## config.mk

```make
export PLATFORM = ihp-sg13g2
export DESIGN_NAME = fu_cfg_loader_flat
export DESIGN_NICKNAME = d
export VERILOG_FILES = /design/src/rtl/fu_cfg_pkg.sv /design/src/rtl/fu_cfg_loader_if.sv /design/src/rtl/fu_cfg_unpack.sv /design/src/rtl/fu_cfg_loader.sv /design/src/flat_wrapper.sv
export SDC_FILE = /design/constraint.sdc
export NUM_CORES = 1
export LEC_CHECK = 0
export CAP_MARGIN = 5
export CORE_ASPECT_RATIO = 0.75
export CORE_MARGIN = 24
export CORE_UTILIZATION = 60
export CTS_CLUSTER_SIZE = 6
export DETAILED_ROUTE_END_ITERATION = 10
export DONT_BUFFER_PORTS = 1
export GPL_ROUTABILITY_DRIVEN = 0
export HOLD_SLACK_MARGIN = 0.05
export PLACE_DENSITY_LB_ADDON = 0.05
export SYNTH_ARGS = -nofsm -noshare
export SYNTH_HDL_FRONTEND = slang
export SYNTH_SLANG_ARGS = --single-unit
```

## constraint.sdc

```tcl
create_clock -name clk -period 2.8 [get_ports clk]
set_clock_uncertainty 0.05 [all_clocks]
set_input_delay 0.14 -clock clk [delete_from_list [all_inputs] [get_ports clk]]
set_output_delay 0.14 -clock clk [all_outputs]
set_load 0.02 [all_outputs]
```

## src/rtl/fu_cfg_pkg.sv

```systemverilog
// Shared definitions for the FU configuration loader: header layout,
// packet FSM states and field-packing helpers.
package fu_cfg_pkg;

  localparam logic [7:0] CFG_MAGIC     = 8'hC5;
  localparam int         HDR_MAGIC_LSB = 24;
  localparam int         HDR_COUNT_LSB = 8;
  localparam int         HDR_START_LSB = 0;

  typedef enum logic [1:0] {
    IDLE   = 2'd0,
    DATA   = 2'd1,
    COMMIT = 2'd2
  } cfg_state_e;

  function automatic int fields_per_word(input int cfg_w);
    return 32 / cfg_w;
  endfunction

  localparam int FIELDS_PER_WORD = fields_per_word(2);

endpackage

```

## src/rtl/fu_cfg_loader_if.sv

```systemverilog
// Valid/ready configuration word stream feeding the loader.
interface fu_cfg_loader_if #(
  parameter int SIZE = 32
);
  logic [SIZE-1:0] in_data;
  logic            in_valid;
  logic            in_ready;

  modport master (output in_data, output in_valid, input  in_ready);
  modport slave  (input  in_data, input  in_valid, output in_ready);
endinterface

```

## src/rtl/fu_cfg_unpack.sv

```systemverilog
// Maps one data word onto per-cell write enables/data, starting at the
// current field pointer and limited by the fields still owed by the packet.
module fu_cfg_unpack
  import fu_cfg_pkg::*;
#(
  parameter int SIZE      = 32,
  parameter int NUM_CELLS = 16,
  parameter int CFG_W     = 2
) (
  input  logic [SIZE-1:0]            word,
  input  logic [7:0]                 ptr,
  input  logic [7:0]                 rem,
  output logic [NUM_CELLS-1:0]       wr_en,
  output logic [NUM_CELLS*CFG_W-1:0] wr_data
);

  localparam int FPW = fields_per_word(CFG_W);

  logic [8:0]      off;
  logic [8:0]      lim;
  logic [SIZE-1:0] field_word;

  always_comb begin
    wr_en      = '0;
    wr_data    = '0;
    off        = '0;
    field_word = '0;
    lim        = ({1'b0, rem} < 9'(FPW)) ? {1'b0, rem} : 9'(FPW);
    // Cell i takes field (i - ptr) when that field lies inside this word and the packet
    for (int i = 0; i < NUM_CELLS; i++) begin
      off        = 9'(i) - {1'b0, ptr};
      field_word = word >> (32'(off) * 32'(CFG_W));
      if ((9'(i) >= {1'b0, ptr}) && (off < lim)) begin
        wr_en[i]                   = 1'b1;
        wr_data[i*CFG_W +: CFG_W]  = field_word[CFG_W-1:0];
      end
    end
  end

endmodule

```

## src/rtl/fu_cfg_loader.sv

```systemverilog
// Configuration loader: header + data words fill a shadow store that is
// committed to config_sig in one cycle, so cells never see partial updates.
module fu_cfg_loader
  import fu_cfg_pkg::*;
#(
  parameter int SIZE      = 32,
  parameter int NUM_CELLS = 16,
  parameter int CFG_W     = 2
) (
  input  logic                       clk,
  input  logic                       rst_n,
  fu_cfg_loader_if.slave             in_if,
  output logic [NUM_CELLS*CFG_W-1:0] config_sig,
  output logic                       cfg_done,
  output logic                       cfg_err,
  output logic                       busy
);

  localparam int FPW = fields_per_word(CFG_W);
  localparam int W   = NUM_CELLS * CFG_W;

  cfg_state_e state, state_nxt;
  logic [7:0] ptr, ptr_nxt;
  logic [7:0] rem, rem_nxt;
  logic [W-1:0] shadow, shadow_nxt;
  logic in_ready_q;
  logic err_set, err_p0;
  logic data_we;
  logic xfer;

  logic [7:0] hdr_magic, hdr_count, hdr_start;
  logic [8:0] hdr_end;
  logic       hdr_ok;

  logic [NUM_CELLS-1:0] wr_en;
  logic [W-1:0]         wr_data;

  assign in_if.in_ready = in_ready_q;
  assign xfer           = in_if.in_valid && in_ready_q;

  assign hdr_magic = in_if.in_data[HDR_MAGIC_LSB +: 8];
  assign hdr_count = in_if.in_data[HDR_COUNT_LSB +: 8];
  assign hdr_start = in_if.in_data[HDR_START_LSB +: 8];
  // Nine-bit sum so start+count cannot wrap past the cell range
  assign hdr_end   = {1'b0, hdr_start} + {1'b0, hdr_count};
  assign hdr_ok    = (hdr_magic == CFG_MAGIC) && (hdr_count != 8'd0) &&
                     (hdr_end <= 9'(NUM_CELLS));

  fu_cfg_unpack #(
    .SIZE      (SIZE),
    .NUM_CELLS (NUM_CELLS),
    .CFG_W     (CFG_W)
  ) u_unpack (
    .word    (in_if.in_data),
    .ptr     (ptr),
    .rem     (rem),
    .wr_en   (wr_en),
    .wr_data (wr_data)
  );

  always_comb begin
    state_nxt = state;
    ptr_nxt   = ptr;
    rem_nxt   = rem;
    err_set   = 1'b0;
    data_we   = 1'b0;
    case (state)
      IDLE: begin
        if (xfer) begin
          if (hdr_ok) begin
            state_nxt = DATA;
            ptr_nxt   = hdr_start;
            rem_nxt   = hdr_count;
          end else begin
            err_set = 1'b1;
          end
        end
      end
      DATA: begin
        if (xfer) begin
          data_we = 1'b1;
          if ({1'b0, rem} <= 9'(FPW)) begin
            rem_nxt   = 8'd0;
            state_nxt = COMMIT;
          end else begin
            rem_nxt = rem - 8'(FPW);
            ptr_nxt = ptr + 8'(FPW);
          end
        end
      end
      COMMIT:  state_nxt = IDLE;
      default: state_nxt = IDLE;
    endcase
  end

  always_comb begin
    shadow_nxt = shadow;
    if (data_we) begin
      for (int i = 0; i < NUM_CELLS; i++) begin
        if (wr_en[i]) shadow_nxt[i*CFG_W +: CFG_W] = wr_data[i*CFG_W +: CFG_W];
      end
    end
  end

  // Stage boundary: FSM, shadow store and all registered outputs
  always_ff @(posedge clk or negedge rst_n) begin
    if (!rst_n) begin
      state      <= IDLE;
      ptr        <= '0;
      rem        <= '0;
      shadow     <= '0;
      config_sig <= '0;
      in_ready_q <= 1'b1;
      busy       <= 1'b0;
      cfg_done   <= 1'b0;
      err_p0     <= 1'b0;
      cfg_err    <= 1'b0;
    end else begin
      state      <= state_nxt;
      ptr        <= ptr_nxt;
      rem        <= rem_nxt;
      shadow     <= shadow_nxt;
      in_ready_q <= (state_nxt != COMMIT);
      busy       <= (state_nxt != IDLE);
      cfg_done   <= (state == COMMIT);
      if (state == COMMIT) config_sig <= shadow;
      err_p0     <= err_set;
      cfg_err    <= err_p0;
    end
  end

endmodule
```

## src/flat_wrapper.sv

```systemverilog
// flat-port wrapper written by rule: the top's interface ports become plain ports
module fu_cfg_loader_flat import fu_cfg_pkg::*;
#(
  parameter int SIZE      = 32,
  parameter int NUM_CELLS = 16,
  parameter int CFG_W     = 2
)
  (clk, rst_n, config_sig, cfg_done, cfg_err, busy, in_if_in_data, in_if_in_valid, in_if_in_ready);
  fu_cfg_loader_if #(.SIZE(SIZE)) in_if_i ();
  input  logic clk;
  input  logic rst_n;
  output logic [NUM_CELLS*CFG_W-1:0] config_sig;
  output logic cfg_done;
  output logic cfg_err;
  output logic busy;
  input wire logic [$bits(in_if_i.in_data)-1:0] in_if_in_data;
  input wire logic [$bits(in_if_i.in_valid)-1:0] in_if_in_valid;
  output wire logic [$bits(in_if_i.in_ready)-1:0] in_if_in_ready;
  assign in_if_i.in_data = in_if_in_data;
  assign in_if_i.in_valid = in_if_in_valid;
  assign in_if_in_ready = in_if_i.in_ready;
  fu_cfg_loader #(.SIZE(SIZE), .NUM_CELLS(NUM_CELLS), .CFG_W(CFG_W)) u_core (.clk(clk), .rst_n(rst_n), .in_if(in_if_i), .config_sig(config_sig), .cfg_done(cfg_done), .cfg_err(cfg_err), .busy(busy));
endmodule
```

==> flow_metrics.env, run 1 <==
export IMPL_status="complete, but fails checks"
export IMPL_violations="max-fanout violations"
export IMPL_grt_pass1_wl_um=40300
export IMPL_antenna_found_initial=0
export IMPL_use_metal2_pct=22.4
export IMPL_port_buffers=0
export IMPL_startpoint="u_core.rem[3]$_DFFE_PN0P_"
export IMPL_timing_hold_violations_final=0
export IMPL_p_leak_nw=435
export IMPL_yosysMostFrequentCell="mux2_1"
export IMPL_clockBufferDepth=2
export IMPL_cts_tree="done"
export IMPL_synth_top_area_share_pct=38.4
export IMPL_finalCriticalPeriod_ps=2310
export IMPL_synthTopCellsByArea="dfrbpq_1 (38%), mux2_1 (18%), o21ai_1 (5.4%)"
export IMPL_clk_latency_ps=300
export IMPL_fp_dieH_um=166
export IMPL_worstSetupEndpoint="u_core.ptr[7]$_DFFE_PN0P_"
export IMPL_drt_pre_antenna_iters=5
export IMPL_num_vias=5478
export IMPL_crit_reg2reg_capture="u_core.ptr[7]$_DFFE_PN0P_"
export IMPL_cts_sinks=87
export IMPL_cts_repair_resized=0
export IMPL_cp_arrival_ps=2440
export IMPL_htreeDepth=4
export IMPL_setup_tns_ps=0
export IMPL_drt_iter0_markers=373
export IMPL_reg2reg_depth=9
export IMPL_syn_nets=718
export IMPL_clockRootBuffer="buf_8"
export IMPL_synth_area_um2=11100
export IMPL_drv_fanout=1
export IMPL_synth_top_cells_by_count="mux2_1 (112), dfrbpq_1 (87), nor2_1 (69)"
export IMPL_critPathMaxStageDelay_ps=400
export IMPL_path_clk_slew_ps=30
export IMPL_top_usage_layer="Metal2"
export IMPL_endpoint_kind="flip-flop"
export IMPL_finalNetCount=762
export IMPL_wl_per_cell_um=37.0
export IMPL_avgViaCountPerCell=7.46
export IMPL_grt_metal4_usage_pct=0.191
export IMPL_fillerInstances=853
export IMPL_cts_buffers_inserted=17
export IMPL_row_count=30
export IMPL_cp_cell_sequence="inv_1 > and2_1 > o21ai_1 > and2_1 > nand4_1 > o21ai_1 > nand3_1 > a22oi_1 > dlygate4sd3_1"
export IMPL_post_cts_repair_setup_buffers=0
export IMPL_yosys_most_used_dff="dfrbpq_1"
export IMPL_grt_use_total_pct=10.5
export IMPL_rsz0062_at_grt="false"
export IMPL_drc=0
export IMPL_seq_area_frac_synth_pct=38.4
export IMPL_ys_warn_count=1
export IMPL_critPathRequiredTime_ps=2920
export IMPL_n_tap_cell=0
export IMPL_detail_route_antenna_nets=0
export IMPL_synth_cell_types=40
export IMPL_fin_crit_sh_pct=82.6
export IMPL_slew_headroom_pct=84.4
export IMPL_use_metal3_pct=19.6
export IMPL_multi_input_area_um2=6090
export IMPL_irDropWorstVdd_v=0.00465
export IMPL_min_path_type="input port to flip-flop"
export IMPL_dp_hpwl_um=20600
export IMPL_timing_fmax_mhz=432
export IMPL_power_density_nw_per_um2=253
export IMPL_grt_overflow_total=0
export IMPL_ys_ff_latch=87
export IMPL_yosysTopAreaCell="dfrbpq_1"
export IMPL_tightest_slew_ps=391
export IMPL_worst_slack_ps=486
export IMPL_drt_total_wl_um=27200
export IMPL_syn_instance_count=683
export IMPL_io_pins=71
export IMPL_antennaDiodeCount=0
export IMPL_pre_cts_ws_ps=835
export IMPL_critPathMaxFanout=8
export IMPL_die_w_um=205
export IMPL_start_kind="flip-flop"
export IMPL_final_layout_size_suffix_gt1_share_pct=5.31
export IMPL_crit_type="flip-flop to flip-flop"
export IMPL_cap_violations=0
export IMPL_grt_pass1_vias=5408
export IMPL_reg2reg_slack_ps=490
export IMPL_setup_viol=0
export IMPL_area_delta_synth_final_pct=8.54
export IMPL_grt_max_degree=88
export IMPL_report_final_slew_viol_count=0
export IMPL_start_util_pct=62.4
export IMPL_crit_slowest_cell="dlygate4sd3_1"
export IMPL_reg2reg_from="u_core.rem[3]$_DFFE_PN0P_"
export IMPL_dieArea_um2=34000
export IMPL_syn_avg_cell_area_um2=16.3
export IMPL_core_um2=17800
export IMPL_ff_latch_area_um2=4260
[final cells by class]
type	instances	share of cell area, %
Timing Repair Buffer	86	6.26
Sequential cell	87	35.4
Clock inverter	9	0.406
Inverter	27	1.28
Clock buffer	17	6.22
Multi-Input combinational cell	508	50.5
[cells by family after synthesis]
kind of cell / synth area share, %
AO/OA/AOI/OAI: 13.9
XOR/XNOR: 1.31
buffers and inverters: 6.83
flip-flops: 38.4
multiplexers: 22.8
AND/OR/NAND/NOR: 16.7
[registers in the layout (all words and copies together) (netlist names)]
name,cells
u_core.cfg_err,1
u_core.err_p0,1
u_core.busy,1
u_core.in_if.in_ready,1
u_core.ptr,8
u_core.rem,8
u_core.config_sig,32
u_core.shadow,32
u_core.state,2
u_core.cfg_done,1
[worst max-delay path, delay by kind of cell, from the launching register on]
kind                   cells  cell delay, ps
AND/OR/NAND/NOR            4             670
AO/OA/AOI/OAI              3             520
buffers and inverters      2             630
flip-flops                 1             320
[per-layer routing]
metal / wire length (um) / up-vias / part of all wire (%)
Metal1: - / 2595 / -
Metal2: 11800 / 2639 / 43
Metal3: 14000 / 238 / 52
Metal4: 1270 / 6 / 4.7
Metal5: 82 / - / 0.30
[what timing repair did]
action / 4_1_cts / 5_1_grt
endpoints found under the hold margin: 101 / 0
hold buffers: 14 / 0
endpoints found under the setup margin: 0 / 0
[through the flow]
stage                     power, mW  util (%)  hold slack (ps)  area, um2  instances
final                          3.06      67.7              112      12100        734
after global routing           3.12      67.7              125      12100        734
after floorplan                1.75         -              134      11100        683
after CTS                      3.07      67.1             92.4      11900        718
after detailed placement       1.76      61.3              140      10900        678
after global placement         1.75      61.3              137      10900        678
[power breakdown]
part | internal (mW) | switching (mW)
Clock | 0.864 | 0.412
Sequential | 1.66 | 0.00132
Combinational | 0.0505 | 0.0638
Total | 2.58 | 0.477
[worst min path at each step]
stage | cells past startpoint | endpoint | slack [ps] | from
floorplan | 0 | u_core.cfg_err$_DFF_PN0_ | 130 | u_core.err_p0$_DFF_PN0_
global placement | 0 | u_core.cfg_err$_DFF_PN0_ | 140 | u_core.err_p0$_DFF_PN0_
detailed placement | 0 | u_core.cfg_err$_DFF_PN0_ | 140 | u_core.err_p0$_DFF_PN0_
CTS | 3 | u_core.rem[4]$_DFFE_PN0P_ | 90 | in_if_in_data[12]
global route | 3 | u_core.rem[4]$_DFFE_PN0P_ | 130 | in_if_in_data[12]
finish | 3 | u_core.rem[4]$_DFFE_PN0P_ | 110 | in_if_in_data[12]
[cells in the final DEF, fill, tap and decap left out, types with 15 or more instances in the layout]
cell      netlist  final
a22oi_1        19     19
dfrbpq_1       87     87
nand3_1        20     20
buf_16          0     16
nor2_1         69     69
mux2_1        112    112
inv_1          25     34
o21ai_1        66     66
a21o_1         15     15
buf_1          38     70
nand2_1        44     44
a21oi_1        45     45
(Power assumes the default switching activity.)
==> run 2, diff against run 1 <==
--- a/config.mk
+++ b/config.mk
@@ -8,7 +8,7 @@
 export CAP_MARGIN = 5
 export CORE_ASPECT_RATIO = 0.75
 export CORE_MARGIN = 24
-export CORE_UTILIZATION = 60
+export CORE_UTILIZATION = 58
 export CTS_CLUSTER_SIZE = 6
 export DETAILED_ROUTE_END_ITERATION = 10
 export DONT_BUFFER_PORTS = 1
==> constraint.sdc (replaced) <==
create_clock -name clk -period 2.1 [get_ports clk]
set_clock_uncertainty 0.05 [all_clocks]
set_input_delay 0.105 -clock clk [delete_from_list [all_inputs] [get_ports clk]]
set_output_delay 0.105 -clock clk [all_outputs]
set_load 0.02 [all_outputs]
==> flow_metrics.env, run 2 (synthesized netlist as in run 1, its figures left out) <==
export IMPL_drt_total_wl_um=26500
export IMPL_setup_tns_ps=0
export IMPL_worst_slack_ps=134
export IMPL_cts_sinks=87
export IMPL_wl_per_cell_um=36.1
export IMPL_clockBufferDepth=2
export IMPL_dieArea_um2=34900
export IMPL_rsz0062_at_grt="false"
export IMPL_antenna_found_initial=0
export IMPL_fp_dieH_um=168
export IMPL_grt_metal4_usage_pct=0.0251
export IMPL_cts_tree="done"
export IMPL_cp_arrival_ps=2110
export IMPL_use_metal2_pct=21.2
export IMPL_p_sw_share_pct=15.4
export IMPL_drc=0
export IMPL_irDropWorstVdd_v=0.00736
export IMPL_p_int_mw=3.44
export IMPL_post_cts_repair_setup_buffers=0
export IMPL_crit_type="flip-flop to flip-flop"
export IMPL_start_kind="flip-flop"
export IMPL_setup_viol=0
export IMPL_detail_route_antenna_nets=0
export IMPL_final_layout_size_suffix_gt1_share_pct=6.41
export IMPL_n_tap_cell=0
export IMPL_report_final_slew_viol_count=0
export IMPL_antennaDiodeCount=0
export IMPL_grt_pass1_wl_um=40100
export IMPL_critPathRequiredTime_ps=2240
export IMPL_placed_area_um2=11000
export IMPL_status="complete, but fails checks"
export IMPL_grt_pass1_vias=5491
export IMPL_final_common_cell="mux2_1"
export IMPL_reg_top3="u_core.config_sig x32, u_core.shadow x32"
export IMPL_p_leak_nw=489
export IMPL_timing_hold_violations_final=0
export IMPL_area_delta_synth_final_pct=9.15
export IMPL_die_w_um=208
export IMPL_power_density_nw_per_um2=336
export IMPL_avgViaCountPerCell=7.40
export IMPL_slew_headroom_pct=84.0
export IMPL_finalInstanceArea_um2=12100
export IMPL_critPathMaxFanout=8
export IMPL_start_util_pct=59.5
export IMPL_final_cell_mix="mux2_1 (112), dfrbpq_1 (87), nor2_1 (69)"
export IMPL_htreeDepth=4
export IMPL_finalNetCount=761
export IMPL_endpoint_kind="flip-flop"
export IMPL_timing_fmax_mhz=509
export IMPL_metal3_length_um=14000
export IMPL_use_metal3_pct=19.4
export IMPL_min_path_type="input port to flip-flop"
export IMPL_row_count=31
export IMPL_cts_buffers_inserted=17
export IMPL_grt_max_degree=88
export IMPL_final_util_pct=64.9
export IMPL_tightest_slew_ps=401
export IMPL_power_clock_fraction_pct=41.7
export IMPL_grt_overflow_total=0
export IMPL_dp_hpwl_um=20800
export IMPL_grt_use_total_pct=10.2
export IMPL_p_sw_uw=628
export IMPL_cap_violations=0
export IMPL_core_um2=18700
export IMPL_clockRootBuffer="buf_8"
export IMPL_wl_metal4_um=1090
export IMPL_port_buffers=0
export IMPL_fin_crit_sh_pct=93.6
export IMPL_drt_iter0_markers=375
export IMPL_path_clk_slew_ps=30
export IMPL_pwr_share_comb_pct=3.7
export IMPL_pre_cts_ws_ps=222
export IMPL_top_usage_layer="Metal2"
export IMPL_finalCriticalPeriod_ps=1970
export IMPL_pwr_share_seq_pct=54.6
export IMPL_whs_ps=63.4
export IMPL_drt_pre_antenna_iters=4
export IMPL_wl_metal2_um=11200
export IMPL_drv_fanout=2
export IMPL_num_vias=5423
export IMPL_clk_latency_ps=310
export IMPL_io_pins=71
export IMPL_fillerInstances=904
export IMPL_violations="max-fanout violations"
[run 2: cell types whose count changed in the layout (fill, tap and decap cells not counted)]
cell and delta:
buf_1 -10, buf_16 +1, buf_2 +6, buf_8 +1, dlygate4sd3_1 +1
[run 2: final timing paths]
check / startpoint / end / slack, ps / depth (start not counted)
max: u_core.rem[3]$_DFFE_PN0P_ / u_core.ptr[7]$_DFFE_PN0P_ / 130 / 9
min: in_if_in_data[12] / u_core.rem[4]$_DFFE_PN0P_ / 60 / 3
max reg2reg: u_core.rem[3]$_DFFE_PN0P_ / u_core.ptr[7]$_DFFE_PN0P_ / 130 / 9
min reg2reg: u_core.err_p0$_DFF_PN0_ / u_core.cfg_err$_DFF_PN0_ / 150 / 0
max in group asynchronous: rst_n / u_core.rem[5]$_DFFE_PN0P_ / 1460 / 2
min in group asynchronous: rst_n / u_core.cfg_done$_DFF_PN0_ / 470 / 2
[run 2: layer usage]
layer | vias up | share of wire, %
Metal5 | - | 0.66
Metal4 | 14 | 4.1
Metal3 | 228 | 53
Metal2 | 2583 | 42
Metal1 | 2598 | -
[run 2: repair_timing]
action | CTS | global route
hold buffers | 14 | 2
endpoints found under the setup margin | 0 | 0
gates resized for setup | 0 | 0
hold endpoints to repair | 103 | 87
[run 2: critical path, cell delays in order (launching register included)]
cell           delay, ps
dfrbpq_1             330
inv_1                230
and2_1               120
o21ai_1              100
and2_1               170
nand4_1              170
o21ai_1              100
nand3_1              110
a22oi_1              100
dlygate4sd3_1        380
[run 2: stage by stage]
step	power [mW]	instances
after detailed placement	2.34	691
after CTS	4.06	731
final	4.07	733
after global routing	4.16	733
after floorplan	2.33	683
after global placement	2.34	691
[run 2: power by group through the flow]
stage / Combinational (mW) / Sequential, mW / Clock [mW]
floorplan: 0.0878 / 2.24 / 0
global placement: 0.102 / 2.24 / 0
detailed placement: 0.104 / 2.24 / 0
CTS: 0.123 / 2.22 / 1.71
global route: 0.164 / 2.22 / 1.78
finish: 0.152 / 2.22 / 1.70
[run 2: cell type report]
| type | count | area [um2] | area share (%) |
|---|---|---|---|
| clock inverter | 9 | 49.0 | 0.404 |
| clock buffer | 17 | 749 | 6.18 |
| timing repair buffer | 85 | 822 | 6.78 |
| multi-input combinational | 508 | 6090 | 50.2 |
| inverter | 27 | 154 | 1.27 |
| sequential | 87 | 4260 | 35.2 |
==> run 3, diff against run 2 <==
--- a/config.mk
+++ b/config.mk
@@ -5,10 +5,11 @@
 export SDC_FILE = /design/constraint.sdc
 export NUM_CORES = 1
 export LEC_CHECK = 0
+export ABC_AREA = 0
 export CAP_MARGIN = 5
 export CORE_ASPECT_RATIO = 0.75
 export CORE_MARGIN = 24
-export CORE_UTILIZATION = 58
+export CORE_UTILIZATION = 45
 export CTS_CLUSTER_SIZE = 6
 export DETAILED_ROUTE_END_ITERATION = 10
 export DONT_BUFFER_PORTS = 1
==> flow_metrics.env, run 3 (synthesized netlist as in run 1, its figures left out) <==
export IMPL_antennaDiodeCount=0
export IMPL_status="complete, but fails checks"
export IMPL_power_density_nw_per_um2=338
export IMPL_wl_per_cell_um=38.1
export IMPL_wl_metal4_um=925
export IMPL_cts_buffers_inserted=17
export IMPL_clk_latency_ps=300
export IMPL_cp_cell_sequence="or4_1 > o21ai_1 > nand4_1 > a21oi_2 > mux2_2 > nand3_1 > a21oi_2 > mux2_2"
export IMPL_fin_crit_sh_pct=89.6
export IMPL_slew_headroom_pct=85.5
export IMPL_min_path_type="input port to flip-flop"
export IMPL_worst_path_buf_inv=0
export IMPL_clockBufferDepth=2
export IMPL_dp_hpwl_um=22100
export IMPL_cts_sinks=87
export IMPL_reg_top3="u_core.config_sig x32, u_core.shadow x32"
export IMPL_die_w_um=229
export IMPL_final_cell_mix="mux2_1 (112), dfrbpq_1 (87), nor2_1 (69)"
export IMPL_grt_pass1_wl_um=41300
export IMPL_metal3_length_um=15200
export IMPL_crit_family="simple AND/OR/NAND/NOR gates"
export IMPL_crit_slowest_cell="or4_1"
export IMPL_drc=0
export IMPL_critPathRequiredTime_ps=2230
export IMPL_timing_fmax_mhz=532
export IMPL_violations="max-fanout violations"
export IMPL_path_clk_slew_ps=30
export IMPL_report_final_slew_viol_count=0
export IMPL_irDropWorstVdd_v=0.00545
export IMPL_rsz0062_at_grt="false"
export IMPL_start_kind="flip-flop"
export IMPL_drt_iter0_markers=429
export IMPL_post_cts_repair_setup_buffers=0
export IMPL_detail_route_antenna_nets=0
export IMPL_drt_pre_antenna_iters=5
export IMPL_start_util_pct=46.4
export IMPL_fp_dieH_um=184
export IMPL_fillerInstances=1378
export IMPL_timing_hold_violations_final=0
export IMPL_dieArea_um2=42200
export IMPL_io_pins=71
export IMPL_grt_overflow_total=0
export IMPL_critPathMaxStageDelay_ps=320
export IMPL_grt_max_degree=88
export IMPL_final_common_cell="mux2_1"
export IMPL_area_delta_synth_final_pct=9.05
export IMPL_row_count=35
export IMPL_antenna_found_initial=0
export IMPL_final_layout_size_suffix_gt1_share_pct=6.81
export IMPL_port_buffers=0
export IMPL_cap_violations=0
export IMPL_setup_tns_ps=0
export IMPL_critPathMaxFanout=7
export IMPL_cp_arrival_ps=2010
export IMPL_crit_type="flip-flop to flip-flop"
export IMPL_num_vias=5364
export IMPL_setup_viol=0
export IMPL_n_tap_cell=0
export IMPL_endpoint_kind="flip-flop"
export IMPL_wl_metal2_um=11800
export IMPL_htreeDepth=4
export IMPL_finalNetCount=762
export IMPL_clockRootBuffer="buf_8"
export IMPL_tightest_slew_ps=363
export IMPL_cts_tree="done"
export IMPL_drt_total_wl_um=28000
export IMPL_p_leak_nw=807
export IMPL_finalCriticalPeriod_ps=1880
export IMPL_avgViaCountPerCell=7.31
export IMPL_drv_fanout=2
export IMPL_cts_repair_resized=0
export IMPL_core_um2=23900
export IMPL_grt_use_total_pct=8.81
export IMPL_grt_pass1_vias=5527
export IMPL_final_util_pct=50.6
run 3: changes by cell type in the layout (fill, tap and decap cells not counted), sizes merged:
cell	change
buf	+2
dlygate4sd3	-1
run 3: per-stage QoR:
stage | power, mW | hold WS (ps) | area [um2] | cells | worst slack [ps]
final | 4.09 | 85.9 | 12100 | 734 | 219
after global routing | 4.20 | 60.3 | 12100 | 734 | 143
after CTS | 4.10 | -130 | 12000 | 732 | 267
after detailed placement | 2.35 | 142 | 11000 | 693 | 253
after global placement | 2.35 | 137 | 11000 | 693 | 312
after floorplan | 2.33 | 134 | 11100 | 683 | 477
run 3: tightest hold or removal path, delay by kind of cell:
kind / cells / cell delay, ps
and+or+nand+nor: 3 / 300
run 3: layer usage:
layer	vias up	track usage [%]	part of all wire (%)
Metal4	0	0	3.3
Metal3	185	17.2	54
Metal1	2601	-	-
Metal5	-	0	0
Metal2	2578	18.0	42
run 3: worst paths after layout:
check | from | depth (start not counted) | endpoint | slack [ps]
worst min-delay path | in_if_in_valid | 3 | u_core.state[1]$_DFF_PN0_ | 90
min in group asynchronous | rst_n | 2 | u_core.config_sig[4]$_DFFE_PN0P_ | 470
worst max register to register | u_core.rem[6]$_DFFE_PN0P_ | 8 | u_core.shadow[5]$_DFFE_PN0P_ | 220
worst min register to register | u_core.err_p0$_DFF_PN0_ | 0 | u_core.cfg_err$_DFF_PN0_ | 150
worst max-delay path | u_core.rem[6]$_DFFE_PN0P_ | 8 | u_core.shadow[5]$_DFFE_PN0P_ | 220
max in group asynchronous | rst_n | 2 | u_core.ptr[1]$_DFFE_PN0P_ | 1420
run 3: final cells by class:
type	count	area [um2]	area share [%]
repair buffers	86	811	6.70
multi-input cells	508	6090	50.2
flip-flops and latches	87	4260	35.2
clock inverters	9	49.0	0.404
clock buffers	17	749	6.19
inverters	27	154	1.27
run 3: power by group:
part	internal (mW)	total (mW)	switching (mW)
clock	1.15	1.72	0.565
sequential	2.22	2.22	0.00198
combinational	0.0682	0.155	0.0869
run 3: what timing repair did:
action | CTS | global route
hold endpoints to repair | 102 | 87
setup endpoints to repair | 0 | 0
hold buffers | 13 | 2
